<file path="src/rtl/pc_gen_if.sv">
// Fetch-stage PC generator bus: decoder-side controls in, fetch address and status out.
interface pc_gen_if #(
    parameter int ADDR_W = 32
);
    logic              pcg_stall;
    logic              pcg_branch;
    logic              pcg_jmp;
    logic              pcg_jr;
    logic              pcg_exc;
    logic              pcg_eret;
    logic              pcg_halt;
    logic [ADDR_W-1:0] pcg_offset_addr;
    logic [ADDR_W-1:0] pcg_jr_addr;
    logic [ADDR_W-1:0] pcg_pc_out;
    logic              pcg_valid;
    logic [ADDR_W-1:0] pcg_epc;
    logic [1:0]        pcg_state;

    // Decoder / control side
    modport master (
        output pcg_stall, pcg_branch, pcg_jmp, pcg_jr, pcg_exc, pcg_eret, pcg_halt,
        output pcg_offset_addr, pcg_jr_addr,
        input  pcg_pc_out, pcg_valid, pcg_epc, pcg_state
    );

    // PC generator side
    modport slave (
        input  pcg_stall, pcg_branch, pcg_jmp, pcg_jr, pcg_exc, pcg_eret, pcg_halt,
        input  pcg_offset_addr, pcg_jr_addr,
        output pcg_pc_out, pcg_valid, pcg_epc, pcg_state
    );
endinterface

</file>
<file path="src/rtl/pc_gen.sv">
// Program-counter generator for the fetch stage: startup wait, prioritised
// next-PC selection, stall/halt, and EPC capture on exceptions.
module pc_gen #(
    parameter int              ADDR_W       = 32,
    parameter logic [ADDR_W-1:0] RESET_VECTOR = 32'h0000_0000,
    parameter logic [ADDR_W-1:0] EXC_VECTOR   = 32'h8000_0180,
    parameter int              WAIT_CYCLES  = 4
) (
    input logic     pcg_clk,
    input logic     pcg_rst,
    pc_gen_if.slave pcg_bus
);
    typedef enum logic [1:0] {
        ST_WAIT = 2'b00,
        ST_RUN  = 2'b01,
        ST_HALT = 2'b10
    } state_t;

    // Last counter value before leaving WAIT; WAIT_CYCLES=0 is special-cased below.
    localparam logic [7:0] WAIT_LAST = 8'((WAIT_CYCLES == 0) ? 0 : WAIT_CYCLES - 1);

    state_t            state_q, state_d;
    logic [ADDR_W-1:0] pc_q, pc_d;
    logic [ADDR_W-1:0] epc_q, epc_d;
    logic [7:0]        cnt_q, cnt_d;

    logic [ADDR_W-1:0] pc4;
    logic [ADDR_W-1:0] br_tgt;
    logic [ADDR_W-1:0] jmp_tgt;

    assign pc4     = pc_q + ADDR_W'(4);
    assign br_tgt  = pc4 + {pcg_bus.pcg_offset_addr[ADDR_W-3:0], 2'b00};
    assign jmp_tgt = {pc4[ADDR_W-1:28], pcg_bus.pcg_offset_addr[25:0], 2'b00};

    // State, PC, EPC and wait-counter registers with synchronous reset.
    always_ff @(posedge pcg_clk) begin
        if (pcg_rst) begin
            state_q <= ST_WAIT;
            pc_q    <= RESET_VECTOR;
            epc_q   <= '0;
            cnt_q   <= '0;
        end else begin
            state_q <= state_d;
            pc_q    <= pc_d;
            epc_q   <= epc_d;
            cnt_q   <= cnt_d;
        end
    end

    // Next-state and next-PC selection; lower-priority requests are simply dropped.
    always_comb begin
        state_d = state_q;
        pc_d    = pc_q;
        epc_d   = epc_q;
        cnt_d   = cnt_q;
        case (state_q)
            ST_WAIT: begin
                // Counter only paces the startup wait; it saturates and is unused afterwards.
                if (cnt_q != 8'hFF) cnt_d = cnt_q + 8'd1;
                if (WAIT_CYCLES == 0 || cnt_q == WAIT_LAST) state_d = ST_RUN;
            end
            ST_RUN: begin
                if (pcg_bus.pcg_exc) begin
                    epc_d = pc_q;
                    pc_d  = EXC_VECTOR;
                end else if (pcg_bus.pcg_halt) begin
                    state_d = ST_HALT;
                end else if (pcg_bus.pcg_eret) begin
                    pc_d = epc_q;
                end else if (pcg_bus.pcg_stall) begin
                    pc_d = pc_q;
                end else if (pcg_bus.pcg_branch) begin
                    pc_d = br_tgt;
                end else if (pcg_bus.pcg_jmp) begin
                    pc_d = jmp_tgt;
                end else if (pcg_bus.pcg_jr) begin
                    // A misaligned jr target raises an exception instead of jumping.
                    if (pcg_bus.pcg_jr_addr[1:0] == 2'b00) begin
                        pc_d = pcg_bus.pcg_jr_addr;
                    end else begin
                        epc_d = pc_q;
                        pc_d  = EXC_VECTOR;
                    end
                end else begin
                    pc_d = pc4;
                end
            end
            ST_HALT: begin
                // Frozen until reset.
            end
            default: state_d = ST_WAIT;
        endcase
    end

    assign pcg_bus.pcg_pc_out = pc_q;
    assign pcg_bus.pcg_valid  = (state_q == ST_RUN);
    assign pcg_bus.pcg_epc    = epc_q;
    assign pcg_bus.pcg_state  = state_q;
endmodule

</file>
<file path="src/flat_wrapper.sv">
// flat-port wrapper written by rule: the top's interface ports become plain ports
module pc_gen_flat 
#(
    parameter int              ADDR_W       = 32,
    parameter logic [ADDR_W-1:0] RESET_VECTOR = 32'h0000_0000,
    parameter logic [ADDR_W-1:0] EXC_VECTOR   = 32'h8000_0180,
    parameter int              WAIT_CYCLES  = 4
)
  (pcg_clk, pcg_rst, pcg_bus_pcg_stall, pcg_bus_pcg_branch, pcg_bus_pcg_jmp, pcg_bus_pcg_jr, pcg_bus_pcg_exc, pcg_bus_pcg_eret, pcg_bus_pcg_halt, pcg_bus_pcg_offset_addr, pcg_bus_pcg_jr_addr, pcg_bus_pcg_pc_out, pcg_bus_pcg_valid, pcg_bus_pcg_epc, pcg_bus_pcg_state);
  pc_gen_if #(.ADDR_W(ADDR_W)) pcg_bus_i ();
  input logic pcg_clk;
  input logic pcg_rst;
  input wire logic [$bits(pcg_bus_i.pcg_stall)-1:0] pcg_bus_pcg_stall;
  input wire logic [$bits(pcg_bus_i.pcg_branch)-1:0] pcg_bus_pcg_branch;
  input wire logic [$bits(pcg_bus_i.pcg_jmp)-1:0] pcg_bus_pcg_jmp;
  input wire logic [$bits(pcg_bus_i.pcg_jr)-1:0] pcg_bus_pcg_jr;
  input wire logic [$bits(pcg_bus_i.pcg_exc)-1:0] pcg_bus_pcg_exc;
  input wire logic [$bits(pcg_bus_i.pcg_eret)-1:0] pcg_bus_pcg_eret;
  input wire logic [$bits(pcg_bus_i.pcg_halt)-1:0] pcg_bus_pcg_halt;
  input wire logic [$bits(pcg_bus_i.pcg_offset_addr)-1:0] pcg_bus_pcg_offset_addr;
  input wire logic [$bits(pcg_bus_i.pcg_jr_addr)-1:0] pcg_bus_pcg_jr_addr;
  output wire logic [$bits(pcg_bus_i.pcg_pc_out)-1:0] pcg_bus_pcg_pc_out;
  output wire logic [$bits(pcg_bus_i.pcg_valid)-1:0] pcg_bus_pcg_valid;
  output wire logic [$bits(pcg_bus_i.pcg_epc)-1:0] pcg_bus_pcg_epc;
  output wire logic [$bits(pcg_bus_i.pcg_state)-1:0] pcg_bus_pcg_state;
  assign pcg_bus_i.pcg_stall = pcg_bus_pcg_stall;
  assign pcg_bus_i.pcg_branch = pcg_bus_pcg_branch;
  assign pcg_bus_i.pcg_jmp = pcg_bus_pcg_jmp;
  assign pcg_bus_i.pcg_jr = pcg_bus_pcg_jr;
  assign pcg_bus_i.pcg_exc = pcg_bus_pcg_exc;
  assign pcg_bus_i.pcg_eret = pcg_bus_pcg_eret;
  assign pcg_bus_i.pcg_halt = pcg_bus_pcg_halt;
  assign pcg_bus_i.pcg_offset_addr = pcg_bus_pcg_offset_addr;
  assign pcg_bus_i.pcg_jr_addr = pcg_bus_pcg_jr_addr;
  assign pcg_bus_pcg_pc_out = pcg_bus_i.pcg_pc_out;
  assign pcg_bus_pcg_valid = pcg_bus_i.pcg_valid;
  assign pcg_bus_pcg_epc = pcg_bus_i.pcg_epc;
  assign pcg_bus_pcg_state = pcg_bus_i.pcg_state;
  pc_gen #(.ADDR_W(ADDR_W), .RESET_VECTOR(RESET_VECTOR), .EXC_VECTOR(EXC_VECTOR), .WAIT_CYCLES(WAIT_CYCLES)) u_core (.pcg_clk(pcg_clk), .pcg_rst(pcg_rst), .pcg_bus(pcg_bus_i));
endmodule
</file>
<file path="config.mk">
export PLATFORM = asap7
export DESIGN_NAME = pc_gen_flat
export DESIGN_NICKNAME = d
export VERILOG_FILES = /design/src/rtl/pc_gen_if.sv /design/src/rtl/pc_gen.sv /design/src/flat_wrapper.sv
export SDC_FILE = /design/constraint.sdc
export NUM_CORES = 1
export LEC_CHECK = 0
export ABC_AREA = 1
export BUFFER_PORTS_ARGS = -buffer_cell BUFx3_ASAP7_75t_R
export CAP_MARGIN = 5
export CORE_MARGIN = 1
export CORE_UTILIZATION = 49
export CORNER = BC
export DETAILED_ROUTE_END_ITERATION = 16
export HOLD_SLACK_MARGIN = 3.0
export PLACE_DENSITY = 0.72
export SLEW_MARGIN = 20
export SYNTH_ARGS = -nofsm -noshare
export SYNTH_HDL_FRONTEND = slang
export SYNTH_SLANG_ARGS = --single-unit
</file>
<file path="constraint.sdc">
# times in ps, capacitances in fF
create_clock -name pcg_clk -period 433 [get_ports pcg_clk]
set_input_delay 21.65 -clock pcg_clk [delete_from_list [all_inputs] [get_ports pcg_clk]]
set_output_delay 21.65 -clock pcg_clk [all_outputs]
set_load 2 [all_outputs]
</file>
<file path="asap7_excerpts/config.mk">
# Excerpt of asap7/config.mk
# A value set with ?= is a default, which the design's own settings replace.
export DONT_USE_CELLS          = *x1p*_ASAP7* *xp*_ASAP7*
export DONT_USE_CELLS          += SDF* ICG*
export IO_PLACER_H             ?= M4
export IO_PLACER_V             ?= M5
export PLACE_DENSITY ?= 0.60
export MIN_ROUTING_LAYER       ?= M2
export MIN_CLK_ROUTING_LAYER   ?= M4
export MAX_ROUTING_LAYER       ?= M7
</file>
<file path="asap7_excerpts/tech.lef">
# Excerpt of asap7/lef/asap7_tech_1x_201209.lef
LAYER M1
  TYPE ROUTING ;
  DIRECTION VERTICAL ;
  PITCH 0.036 ;
  WIDTH 0.018 ;
END M1
LAYER M2
  TYPE ROUTING ;
  DIRECTION HORIZONTAL ;
  WIDTH 0.018 ;
  PITCH 0.045 0.036 ;
END M2
LAYER M3
  TYPE ROUTING ;
  DIRECTION VERTICAL ;
  PITCH 0.036 ;
  WIDTH 0.018 ;
END M3
LAYER M4
  TYPE ROUTING ;
  DIRECTION HORIZONTAL ;
  PITCH 0.048 ;
  WIDTH 0.024 ;
END M4
LAYER M5
  TYPE ROUTING ;
  DIRECTION VERTICAL ;
  PITCH 0.048 ;
  WIDTH 0.024 ;
END M5
LAYER M6
  TYPE ROUTING ;
  DIRECTION HORIZONTAL ;
  PITCH 0.064 ;
  WIDTH 0.032 ;
END M6
LAYER M7
  TYPE ROUTING ;
  DIRECTION VERTICAL ;
  PITCH 0.064 ;
  WIDTH 0.032 ;
  TYPE ROUTING ;
  DIRECTION VERTICAL ;
END M7
# Excerpt of asap7/lef/asap7sc7p5t_28_R_1x_220121a.lef
SITE asap7sc7p5t
  CLASS CORE ;
  SIZE 0.054 BY 0.270 ;
END asap7sc7p5t
</file>
<file path="asap7_excerpts/setRC.tcl">
# Excerpt of asap7/setRC.tcl
# Resistance in kohm and capacitance in fF, per um of wire. Final timing uses extracted values instead.
set_layer_rc -layer M2 -resistance 4.62311E-02 -capacitance 1.84542E-01
set_layer_rc -layer M3 -resistance 3.63251E-02 -capacitance 1.53955E-01
set_layer_rc -layer M4 -resistance 2.03083E-02 -capacitance 1.89434E-01
set_layer_rc -layer M5 -resistance 1.93005E-02 -capacitance 1.71593E-01
set_layer_rc -layer M6 -resistance 1.18619E-02 -capacitance 1.76146E-01
set_layer_rc -layer M7 -resistance 1.25311E-02 -capacitance 1.47030E-01
set_wire_rc -signal -resistance 3.23151E-02 -capacitance 1.73323E-01
set_wire_rc -clock -resistance 5.13971E-02 -capacitance 1.44549E-01
</file>
<file path="asap7_excerpts/cells.lib">
/* Excerpt of the cell library that the flow read, with its values unchanged. It holds, for a
   selection of cell families, the type with the most total area after synthesis (run 1). Some cells
   of the worst setup path after layout (run 1) are included. Delay tables are given for some arcs
   of that path, cut to the rows and columns near its slews and loads. All files have the units and
   conditions of the first. Everything else is left out. */
/* asap7/lib/NLDM/asap7sc7p5t_AO_RVT_FF_nldm_211120.lib.gz */
library (asap7sc7p5t_AO_RVT_FF_nldm_211120) {
  delay_model : table_lookup;
  capacitive_load_unit (1,ff);
  leakage_power_unit : "1pW";
  time_unit : "1ps";
  voltage_unit : "1V";
  nom_temperature : 0;
  nom_voltage : 0.77;
  operating_conditions (PVT_0P77V_0C) {
    process : 1;
    temperature : 0;
    voltage : 0.77;
  }
  lu_table_template (delay_template_7x7_x1) {
    variable_1 : input_net_transition;
    variable_2 : total_output_net_capacitance;
  }
  cell (AOI21x1_ASAP7_75t_R) {
    area : 0.11664;
    leakage_power () {
      value : 80.7926;
    }
    pin (Y) {
      direction : output;
      function : "(!A1 * !B) + (!A2 * !B)";
      max_capacitance : 23.04;
      timing () {
        related_pin : "A1";
        timing_sense : negative_unate;
        timing_type : combinational;
        cell_rise (delay_template_7x7_x1) {
          index_1 ("5, 10, 20, 40");
          index_2 ("2.88, 5.76");
          values ( \
            "12.7661, 20.1556", \
            "13.8955, 21.3279", \
            "16.1288, 23.6446", \
            "19.5889, 28.0893" \
          );
        }
      }
    }
    pin (A1) {
      direction : input;
      capacitance : 1.23979;
    }
    pin (A2) {
      direction : input;
      capacitance : 1.08977;
    }
    pin (B) {
      direction : input;
      capacitance : 1.24162;
    }
  }
}
/* asap7/lib/NLDM/asap7sc7p5t_OA_RVT_FF_nldm_211120.lib.gz */
library (asap7sc7p5t_OA_RVT_FF_nldm_211120) {
  lu_table_template (delay_template_7x7_x1) {
    variable_1 : input_net_transition;
    variable_2 : total_output_net_capacitance;
  }
  cell (OAI21x1_ASAP7_75t_R) {
    area : 0.11664;
    leakage_power () {
      value : 91.5746;
    }
    pin (Y) {
      direction : output;
      function : "(!A1 * !A2) + (!B)";
      max_capacitance : 46.08;
      timing () {
        related_pin : "A1";
        timing_sense : negative_unate;
        timing_type : combinational;
        cell_fall (delay_template_7x7_x1) {
          index_1 ("20, 40");
          index_2 ("0.72, 1.44");
          values ( \
            "7.56468, 9.48916", \
            "8.97011, 11.4134" \
          );
        }
      }
    }
    pin (A1) {
      direction : input;
      capacitance : 1.23921;
    }
    pin (A2) {
      direction : input;
      capacitance : 1.07892;
    }
    pin (B) {
      direction : input;
      capacitance : 1.37889;
    }
  }
}
/* asap7/lib/NLDM/asap7sc7p5t_SIMPLE_RVT_FF_nldm_211120.lib.gz */
library (asap7sc7p5t_SIMPLE_RVT_FF_nldm_250407) {
  lu_table_template (delay_template_7x7) {
    variable_1 : input_net_transition;
    variable_2 : total_output_net_capacitance;
  }
  cell (NAND2x1_ASAP7_75t_R) {
    area : 0.08748;
    cell_leakage_power : 73.0228;
    leakage_power () {
      value : 73.0228;
    }
    pin (Y) {
      direction : output;
      function : "(!A) + (!B)";
      max_capacitance : 46.08;
      timing () {
        related_pin : "B";
        timing_sense : negative_unate;
        timing_type : combinational;
        cell_rise (delay_template_7x7) {
          index_1 ("10, 20, 40, 80");
          index_2 ("0.72, 1.44, 2.88, 5.76");
          values ( \
            "7.80387, 9.91639, 13.8902, 21.6295", \
            "10.0462, 12.84, 17.2648, 25.0184", \
            "13.3297, 16.99, 22.7989, 31.8865", \
            "18.2496, 23.0692, 30.6842, 42.7136" \
          );
        }
      }
    }
    pin (A) {
      direction : input;
      capacitance : 1.07898;
    }
    pin (B) {
      direction : input;
      capacitance : 1.08055;
    }
  }
  cell (NOR2x1_ASAP7_75t_R) {
    area : 0.08748;
    cell_leakage_power : 45.8729;
    leakage_power () {
      value : 45.8729;
    }
    pin (Y) {
      direction : output;
      function : "(!A * !B)";
      max_capacitance : 46.08;
      timing () {
        related_pin : "A";
        timing_sense : negative_unate;
        timing_type : combinational;
        cell_fall (delay_template_7x7) {
          index_1 ("20, 40");
          index_2 ("0.72, 1.44");
          values ( \
            "10.7685, 13.0528", \
            "13.8616, 16.8677" \
          );
        }
      }
    }
    pin (A) {
      direction : input;
      capacitance : 1.08944;
    }
    pin (B) {
      direction : input;
      capacitance : 1.10419;
    }
  }
}
/* asap7/lib/NLDM/asap7sc7p5t_SEQ_RVT_FF_nldm_220123.lib */
library (asap7sc7p5t_SEQ_RVT_FF_nldm_220123) {
  lu_table_template (delay_template_7x7) {
    variable_1 : input_net_transition;
    variable_2 : total_output_net_capacitance;
  }
  cell (DFFHQNx1_ASAP7_75t_R) {
    area : 0.2916;
    leakage_power () {
      value : 150.698;
    }
    pin (QN) {
      direction : output;
      function : "IQN";
      max_capacitance : 46.08;
      timing () {
        related_pin : "CLK";
        timing_sense : non_unate;
        timing_type : rising_edge;
        cell_rise (delay_template_7x7) {
          index_1 ("5, 10, 20");
          index_2 ("5.76, 11.52, 23.04");
          values ( \
            "51.6495, 67.6078, 98.0141", \
            "53.2093, 69.1807, 99.5755", \
            "55.7888, 71.7458, 102.15" \
          );
        }
      }
    }
    pin (CLK) {
      direction : input;
      capacitance : 0.52201;
    }
    pin (D) {
      direction : input;
      capacitance : 0.62135;
    }
    ff (IQN,IQNN) {
      clocked_on : "CLK";
      next_state : "!D";
    }
  }
}
</file>
# Use of the excerpt's cells after synthesis (run 1)
# synth_cell_usage
cell	count	area_um2
DFFHQNx1	74	21.578
NAND2x1	166	14.522
NOR2x1	114	9.973
OAI21x1	76	8.865
AOI21x1	73	8.515
other types (34)	602	55.827
all cells	1105	119.279

# Slew, load and delay along the final worst setup path (run 1)
# With extracted wires. A load is pins plus wire; the timer also models wire resistance, so a delay can differ from the table's value at that load.
# layout_path_start
path_type	register to register
launch_clock_arrival_ps	47.1
# layout_path_arcs
cell	arc	edges	input_wire_delay_ps	input_slew_ps	load_cap_fF	cell_delay_ps	out_arrival_ps
DFFHQNx1	CLK -> QN	rise -> rise	0.0	19.0	7.35	59.6	106.7
NOR2x2	B -> Y	rise -> fall	0.9	52.6	9.15	27.0	134.7
NAND2x2	A -> Y	fall -> rise	1.1	36.7	13.91	34.7	170.5
NOR2x2	A -> Y	rise -> fall	2.2	52.7	6.48	24.9	197.5
INVx1	A -> Y	fall -> rise	0.3	29.9	1.15	12.1	209.9
NAND2x1	A -> Y	rise -> fall	0.1	14.4	3.92	13.6	223.7
NOR2x1	B -> Y	fall -> rise	1.0	22.9	2.47	15.6	240.3
INVx2	A -> Y	rise -> fall	0.1	21.0	2.52	9.2	249.6
AOI21x1	A2 -> Y	fall -> rise	0.1	11.5	2.41	13.4	263.2
NOR2x1	A -> Y	rise -> fall	0.1	21.5	1.30	12.9	276.2
AOI21x1	A1 -> Y	fall -> rise	0.1	13.8	5.46	21.1	297.4
NAND2x1	B -> Y	rise -> fall	0.8	38.0	2.58	15.8	313.9
NAND2x1	B -> Y	fall -> rise	0.4	21.6	4.05	20.7	335.0
AND3x1	A -> Y	rise -> rise	0.5	30.6	3.33	29.8	365.2
OAI21x1	A1 -> Y	rise -> fall	0.7	25.1	1.26	9.4	375.3
NAND2x1	B -> Y	fall -> rise	0.1	16.4	1.17	10.8	386.2
OAI21x1	A2 -> Y	rise -> fall	0.1	29.5	2.50	13.6	399.9
AOI21x1	A2 -> Y	fall -> rise	0.7	18.8	0.71	10.3	410.9
# layout_capture
arrival_time_ps	411.0
t_required_ps	472.5
setup_slack_ps	61.5

==> results of run 1 <==
## Yosys cell counts, types with 19 or more instances
cell type | n | share of area, %
INVx1 | 176 | 6.5
OAI21x1 | 76 | 7.4
NAND3x1 | 27 | 3.6
BUFx2 | 43 | 2.6
OA21x2 | 62 | 5.3
DFFHQNx1 | 74 | 18
AND2x2 | 42 | 3.1
AND3x1 | 19 | 1.4
AO21x1 | 71 | 5.2
XOR2x2 | 30 | 4.0
OA211x2 | 38 | 3.7
AO221x1 | 20 | 2.4
AOI21x1 | 73 | 7.1
NAND2x1 | 166 | 12
NOR2x1 | 114 | 8.4
## final cells by class
type	instances	area (sq um)	area share (%)
clock buffer	11	1.39	1.04
clock inverter	4	0.292	0.218
inverter	180	7.93	5.93
multi-input combinational	805	86.3	64.5
sequential	74	21.6	16.1
tap	114	3.32	2.48
timing repair buffer	149	13.0	9.70
## per-stage QoR
step	setup WS [ps]	utilization [%]
after CTS	63.6	55.9
after global placement	65.5	55.1
after floorplan	89.8	-
after global routing	50.1	55.9
final	61.5	55.9
after detailed placement	61.2	55.1
## metal layers
metal  track usage [%]  wire [um]  vias to the layer above  share of wire [%]
M1                   -          -                     3841                  -
M2                26.9       1070                     5252                 36
M3                25.2       1540                      549                 51
M4                3.00        326                       82                 11
M5                2.18         79                        0                2.6
M6                   0          0                        0                  0
M7                   0          0                        -                  0
## sequential cells by signal, indices dropped and copies added (netlist names)
register                   cells
u_core.cnt_q                   8
u_core.pcg_bus.pcg_epc        32
u_core.pcg_bus.pcg_pc_out     32
u_core.pcg_bus.pcg_state       2
## power groups by stage
stage | registers (uW) | clock network (uW) | logic (uW)
floorplan | 302 | 0 | 238
global placement | 307 | 0 | 296
detailed placement | 307 | 0 | 298
CTS | 298 | 180 | 300
global route | 298 | 187 | 312
finish | 298 | 179 | 300
## worst paths after layout
path,to,slack [ps]
setup / recovery,u_core.pcg_bus.pcg_pc_out[28]$_SDFFE_PP0P_,61
setup reg to reg,u_core.pcg_bus.pcg_pc_out[28]$_SDFFE_PP0P_,61
hold reg to reg,u_core.cnt_q[1]$_SDFFE_PP0P_,48
hold / removal,u_core.pcg_bus.pcg_pc_out[29]$_SDFFE_PP0P_,12
## kinds of logic (layout without fill, tap and decap cells)
logic type      count (synthesis)  after routing  synth area share (%)
flops                          74             74                  18.1
simple gates                  408            408                  33.5
buf+inv                       226            344                  9.57
fa+ha+maj                       3              3                 0.452
compound gates                355            355                  33.1
xor+xnor                       39             39                  5.29
## critical path, delay by kind of cell (launching register included)
kind | cells | cell delay [ps]
AOI/OAI and AO/OA | 5 | 68
DFF | 1 | 60
buffers and inverters | 2 | 21
and+or+nand+nor | 10 | 206
==> impl_metrics.tcl, run 1 <==
set metrics [dict create \
    core_area_sq_um 239 \
    synth_flop_cell "DFFHQNx1" \
    ant_nets 0 \
    clk_latency_ps 49 \
    die_h_um 17.6 \
    worstRegToRegCells 17 \
    cp_slowest_cell "DFFHQNx1" \
    synth-seq-cells 74 \
    power.total_uw 777 \
    areaGrowthSynthToFinish_pct 12.2 \
    io_pins 140 \
    tritoncts_num_sinks 74 \
    ys_types 39 \
    ys_seq_area_share_pct 18.1 \
    drtIter0Drc 121 \
    die_area_sq_um 310 \
    final_cell_area_sq_um 134 \
    layout_commonest_cell "INVx1" \
    port-buffer-count 137 \
    worstPathRequired_ps 472 \
    fmax_ghz 2.69 \
    min_path_type "in -> reg" \
    clkPwrFrac_pct 23.1 \
    rsz0062_at_grt "no" \
    clockRootBuffer "BUFx4" \
    holdPathStages 5 \
    vias_per_cell 7.27 \
    cts-resized-gates 0 \
    cp_data_arrival_time_ps 411 \
    grt_max_degree 43 \
    finalClockSkew_ps 3.49 \
    cp-end-kind "register" \
    switching_share_pct 36.0 \
    timing.rr.start "u_core.pcg_bus.pcg_pc_out[3]$_SDFFE_PP0P_" \
    yosysWarningCount 1 \
    initial_core_util_pct 49.8 \
    fin_cells 1337 \
    power_switching_uw 279 \
    critical_path_class "reg -> reg" \
    tns_ps 0 \
    cellInternalPower_uw 497 \
    layout_common_cells "INVx1, NAND2x1, BUFx3, NOR2x1, OAI21x1" \
    dp_cells 1318 \
    status "finished, final reports clean" \
    grt_overflow 0 \
    cts_max_level 3 \
    avgSynthCellArea_sq_um 0.108 \
    post_drt_wl_per_cell_um 2.26 \
    cts_setup_buffers 0 \
    cts_tree "done" \
    seq_power_share_pct 38.3 \
    setup_viol 0 \
    critPathMaxFanout 8 \
    dieWidth_um 17.6 \
    drive_above_1_share_pct 30.5 \
    grt_use_total_pct 11.8 \
    gp_congestion 0.624 \
    async_reset_ff_share_pct 0 \
    netlist_instances 1105 \
    p_per_area_nw_per_um2 5810 \
    syn_nets 1180 \
    wl_um 3020 \
    grt_pass1_wl_um 4630 \
    synthesis.area_sq_um 119 \
    dr_total_vias 9724 \
    path_cells "NOR2x2 -> NAND2x2 -> NOR2x2 -> INVx1 -> NAND2x1 -> NOR2x1 -> INVx2 -> AOI21x1 -> NOR2x1 -> AOI21x1 -> NAND2x1 -> NAND2x1 -> AND3x1 -> OAI21x1 -> NAND2x1 -> OAI21x1 -> AOI21x1" \
    ctsHoldBuffers 4 \
    leakagePower_uw 0.0893 \
    grt_pass1_vias 9030 \
    hold_viol 0 \
    ir_worst_vdd_mv 2.98 \
    combPwrFrac_pct 38.6 \
    period_minus_slack_ps 372 \
    drt-pass1-iter-count 4 \
    dp_hpwl_um 2490 \
    min_period_over_period_pct 85.8 \
    hold_path_startpoint "pcg_bus_pcg_jr_addr[29]" \
    numCtsBuffers 9 \
    hold_ws_ps 11.6 \
    diodes 0 \
    drc 0 \
    maxSlewViolCount 0 \
    critPathLaunchType "register" \
    post_dp_cell_area_sq_um 132 \
    path_clk_slew_ps 19 \
    max_slew.worst_pin.slew_ps 145 \
    critPathMaxStageDelay_ps 60 \
    fp-row-count 57 \
    path_common_cell "NAND2x1" \
    finalNetCount 1294 \
    max-clock-path-buffers 2 \
    cap_violations 0 \
    worstSetupStartpoint "u_core.pcg_bus.pcg_pc_out[3]$_SDFFE_PP0P_" \
    slew_headroom_pct 54.6 \
    fillers 1412 \
]
Power figures use the tool's default switching activity.
==> run 2, diff against run 1 <==
- REMOVE_ABC_BUFFERS: unset -> 1
==> run 2 against run 1 <==
  * Clock power up 40%
  * Flip-flop and latch count stayed put
  * Utilization is 0.35 points higher
  * Sequential power about the same
  * First-iteration DRC count rose by 79%
  * Non-clock buffer count stayed put
==> impl_metrics.tcl, run 2 (same netlist as run 1, synthesis figures left out) <==
set metrics [dict create \
    finalClockSkew_ps 4.49 \
    critical_path_class "reg -> reg" \
    rsz0062_at_grt "no" \
    wirelength_m2_um 1080 \
    grt_max_degree 43 \
    top_layer "M5" \
    hold_ws_ps 7.58 \
    gp_congestion 0.601 \
    die_h_um 17.6 \
    path_cells "NOR2x2 -> NAND2x2 -> NOR2x2 -> XOR2x2 -> NAND2x1 -> NAND2x1 -> NOR2x1 -> NAND2x1 -> OAI21x1 -> AOI21x1 -> OAI21x1 -> AND2x2 -> OAI21x1 -> NAND2x1 -> AOI21x1" \
    p_per_area_nw_per_um2 6300 \
    ctsHoldBuffers 3 \
    maxSlewViolCount 0 \
    finalNetCount 1294 \
    path_common_cell "NAND2x1" \
    status "finished, final reports clean" \
    numCtsBuffers 9 \
    cts_max_level 3 \
    cts_tree "done" \
    cp.buffers_inverters 0 \
    grt_overflow 0 \
    ir_worst_vdd_mv 3.88 \
    leakagePower_uw 0.0902 \
    cp-end-kind "register" \
    min_period_over_period_pct 86.7 \
    wl_um 3050 \
    critPathMaxFanout 8 \
    cp_top_family "simple AND/OR/NAND/NOR gates" \
    core_area_sq_um 239 \
    fin_cells 1337 \
    cp_slowest_cell "DFFHQNx1" \
    hold_viol 0 \
    critPathMaxStageDelay_ps 59 \
    power.total_uw 849 \
    max-clock-path-buffers 2 \
    post_dp_cell_area_sq_um 132 \
    critPathLaunchType "register" \
    path_clk_slew_ps 20 \
    final_cell_area_sq_um 135 \
    layout_common_cells "INVx1, NAND2x1, BUFx3, NOR2x1, OAI21x1" \
    die_area_sq_um 310 \
    m3_length_um 1520 \
    slew_headroom_pct 52.3 \
    dp_cells 1319 \
    areaGrowthSynthToFinish_pct 12.9 \
    fmax_ghz 2.66 \
    cts_setup_buffers 0 \
    cts-resized-gates 0 \
    setup_viol 0 \
    fp-row-count 57 \
    tritoncts_num_sinks 74 \
    diodes 0 \
    clk_latency_ps 50 \
    vias_per_cell 7.35 \
    m4_length_um 357 \
    drive_above_1_share_pct 30.5 \
    io_pins 140 \
    cp_data_arrival_time_ps 415 \
    grt_use_total_pct 12.0 \
    tns_ps 0 \
    port-buffer-count 137 \
    min_path_type "in -> reg" \
    max_slew.worst_pin.slew_ps 153 \
    dp_hpwl_um 2410 \
    dieWidth_um 17.6 \
    cap_violations 0 \
    dr_total_vias 9830 \
    post_drt_wl_per_cell_um 2.28 \
    drtIter0Drc 217 \
    clockRootBuffer "BUFx4" \
    worstPathRequired_ps 472 \
    period_minus_slack_ps 376 \
    initial_core_util_pct 49.8 \
    drc 0 \
    grt_pass1_vias 9264 \
    layout_commonest_cell "INVx1" \
    drt-pass1-iter-count 4 \
    ant_nets 0 \
    grt_pass1_wl_um 4680 \
]
run 2: changes by cell type in the layout (fill, tap and decap cells not counted), sizes merged:
cell  before  now
BUF      160  163
INV      184  181
run 2: cell type report:
cell class,instances,area [sq um]
clock inverter,1,0.0729
fill,1424,105
timing repair buffer,149,13.0
clock buffer,14,2.42
multi-input combinational,805,86.3
sequential,74,21.6
inverter,180,7.93
tap,114,3.32
run 2: metrics by stage:
| step | util (%) | worst slack [ps] |
|---|---|---|
| finish | 56.2 | 57.4 |
| global route | 56.2 | 45.1 |
| CTS | 56.2 | 60.9 |
| detailed placement | 55.1 | 60.3 |
| global placement | 55.1 | 62.2 |
| floorplan | - | 75.8 |
run 2: path summary, 6_finish.rpt:
check,start,to,slack (ps),cells past startpoint
max,u_core.pcg_bus.pcg_pc_out[3]$_SDFFE_PP0P_,u_core.pcg_bus.pcg_pc_out[25]$_SDFFE_PP0P_,57,15
min,pcg_bus_pcg_halt,u_core.pcg_bus.pcg_state[0]$_SDFFE_PP0P_,8,5
max reg2reg,u_core.pcg_bus.pcg_pc_out[3]$_SDFFE_PP0P_,u_core.pcg_bus.pcg_pc_out[25]$_SDFFE_PP0P_,57,15
min reg2reg,u_core.cnt_q[1]$_SDFFE_PP0P_,u_core.cnt_q[1]$_SDFFE_PP0P_,47,2
run 2: routing by layer:
| metal | global-route usage (%) | up-vias |
|---|---|---|
| M4 | 3.00 | 96 |
| M2 | 27.3 | 5261 |
| M5 | 2.38 | 0 |
| M1 | - | 3841 |
| M3 | 25.5 | 632 |
| M6 | 0 | 0 |
| M7 | 0 | - |
run 2: tightest hold or removal path, cell delays in order:
cell and delay (ps):
BUFx3 9, INVx1 5, OAI21x1 12, BUFx2 14, AOI21x1 6
run 2: report_power, final:
part,internal (uW),switching (uW)
logic,133,167
registers,279,18.2
clock network,151,100
==> run 3, diff against run 2 <==
- BUFFER_PORTS_ARGS: -buffer_cell BUFx3_ASAP7_75t_R -> unset
- DONT_BUFFER_PORTS: unset -> 1
- PLACE_DENSITY: 0.72 -> 0.66
==> run 3 against run 2 <==
  * Flip-flop and latch count did not move
  * Non-clock buffer count fell by 120
  * Global-route usage fell by 0.094 points
  * Count of clock-buffer cells in the layout fell by 3
  * Clock power fell by 22%
  * Die area did not move
  * Setup slack got worse by 3.5 ps
  * Worst hold slack got worse by 3.9 ps
  * Routed wire length rose by 0.30%
  * Clock skew fell by 0.82 ps
  * Utilization fell by 4.7 points
  * Critical path type unchanged
  * Critical endpoint is now u_core.pcg_bus.pcg_pc_out[29]$_SDFFE_PP0P_
==> impl_metrics.tcl, run 3 (same netlist as run 1, synthesis figures left out) <==
set metrics [dict create \
    min_path_type "in -> reg" \
    fillers 1415 \
    layout_common_cells "INVx1, NAND2x1, NOR2x1, OAI21x1, DFFHQNx1" \
    cap_violations 0 \
    p_per_area_nw_per_um2 6080 \
    dieWidth_um 17.6 \
    cp_data_arrival_time_ps 422 \
    hold_ws_ps 3.72 \
    wirelength_m2_um 1070 \
    dp_hpwl_um 2360 \
    setup_viol 0 \
    leakagePower_uw 0.0790 \
    rsz0062_at_grt "no" \
    finalNetCount 1174 \
    clockRootBuffer "BUFx4" \
    critical_path_class "reg -> reg" \
    status "finished, final reports clean" \
    ir_worst_vdd_mv 2.31 \
    gp_congestion 0.600 \
    maxSlewViolCount 0 \
    grt_use_total_pct 11.9 \
    grt_overflow 0 \
    m3_length_um 1500 \
    hold_viol 0 \
    critPathLaunchType "register" \
    drtIter0Drc 125 \
    ant_nets 0 \
    cts_max_level 3 \
    clk_latency_ps 50 \
    slew_headroom_pct 27.7 \
    timing.rr.start "u_core.pcg_bus.pcg_pc_out[3]$_SDFFE_PP0P_" \
    core_area_sq_um 239 \
    fp-row-count 57 \
    diodes 0 \
    vias_per_cell 7.63 \
    drc 0 \
    drt-pass1-iter-count 4 \
    worstSetupStartpoint "u_core.pcg_bus.pcg_pc_out[3]$_SDFFE_PP0P_" \
    port-buffer-count 0 \
    tns_ps 0 \
    post_drt_wl_per_cell_um 2.51 \
    hold_path_startpoint "pcg_bus_pcg_offset_addr[22]" \
    critPathMaxFanout 8 \
    grt_pass1_vias 8573 \
    grt_max_degree 51 \
    io_pins 140 \
    grt_pass1_wl_um 4570 \
    die_area_sq_um 310 \
    fmax_ghz 2.64 \
    layout_commonest_cell "INVx1" \
    post_dp_cell_area_sq_um 120 \
    cts_tree "done" \
    numCtsBuffers 9 \
    tritoncts_num_sinks 74 \
    final_cell_area_sq_um 123 \
    wl_um 3060 \
    dr_total_vias 9299 \
    max-clock-path-buffers 2 \
    drive_above_1_share_pct 23.0 \
    max_slew.worst_pin.slew_ps 231 \
    die_h_um 17.6 \
    worstPathRequired_ps 476 \
    period_minus_slack_ps 379 \
    finalClockSkew_ps 3.67 \
    m4_length_um 367 \
    cp-end-kind "register" \
    areaGrowthSynthToFinish_pct 3.41 \
    min_period_over_period_pct 87.6 \
    path_clk_slew_ps 21 \
    initial_core_util_pct 49.8 \
]
[run 3: cell count changes in the layout (fill, tap and decap cells not counted)]
cell          previous run  this run
BUFx2                    4        23
CKINVDCx5p33             0         1
BUFx3                  146         6
BUFx24                   3         0
INVx6                    0         3
BUFx12                   0         1
[run 3: power by group]
group	switching, uW	internal, uW	leakage (uW)	total [uW]
sequential	18.2	278	0.0122	297
combinational	151	107	0.0654	257
clock	115	80.9	0.00144	196
total	284	466	0.0790	750
[run 3: final timing paths]
path / to / slack, ps / depth (start not counted)
hold reg to reg: u_core.cnt_q[1]$_SDFFE_PP0P_ / 48 / 2
hold / removal: u_core.pcg_bus.pcg_pc_out[24]$_SDFFE_PP0P_ / 4 / 6
setup reg to reg: u_core.pcg_bus.pcg_pc_out[29]$_SDFFE_PP0P_ / 54 / 16
setup / recovery: u_core.pcg_bus.pcg_pc_out[29]$_SDFFE_PP0P_ / 54 / 16
[run 3: metrics by stage]
stage / worst slack (ps) / instances / power [uW] / util [%]
finish: 53.9 / 1218 / 750 / 51.5
global route: 38.5 / 1218 / 769 / 51.5
CTS: 57.8 / 1217 / 748 / 51.5
detailed placement: 62.4 / 1179 / 555 / 50.0
global placement: 63.6 / 1179 / 554 / 50.0
floorplan: 75.8 / 1059 / 530 / -
[run 3: routing by layer]
layer | share of wire [%] | vias to the layer above | global-route usage [%]
M1 | - | 3602 | -
M2 | 35 | 5015 | 25.8
M3 | 49 | 581 | 25.3
M4 | 12 | 99 | 3.89
M5 | 4.0 | 2 | 2.91
M6 | 0 | 0 | 0
M7 | 0 | - | 0
[run 3: cell type report]
class / count / area (sq um) / area share [%]
Multi-Input combinational cell: 805 / 86.3 / 70.0
Sequential cell: 74 / 21.6 / 17.5
Inverter: 180 / 7.93 / 6.43
Tap cell: 114 / 3.32 / 2.70
Timing Repair Buffer: 29 / 2.20 / 1.78
Clock buffer: 11 / 1.27 / 1.03
Clock inverter: 5 / 0.744 / 0.603
[run 3: worst max-delay path: stages (launching register included)]
cell and delay, ps:
DFFHQNx1 59, NOR2x2 28, NAND2x2 36, NOR2x2 25, XOR2x2 32, NAND2x1 14, NAND2x1 27, NOR2x1 24
NAND2x1 16, OAI21x1 16, NAND3x1 15, NAND2x1 13, AOI21x1 14, AND2x2 17, OAI21x1 6, BUFx2 15
AOI21x1 8
[run 3: repair_timing]
| item | CTS | global route |
|---|---|---|
| hold endpoints to repair | 26 | 1 |
| gates resized for setup | 0 | 0 |
| setup buffers | 0 | 0 |
| hold buffers | 22 | 1 |
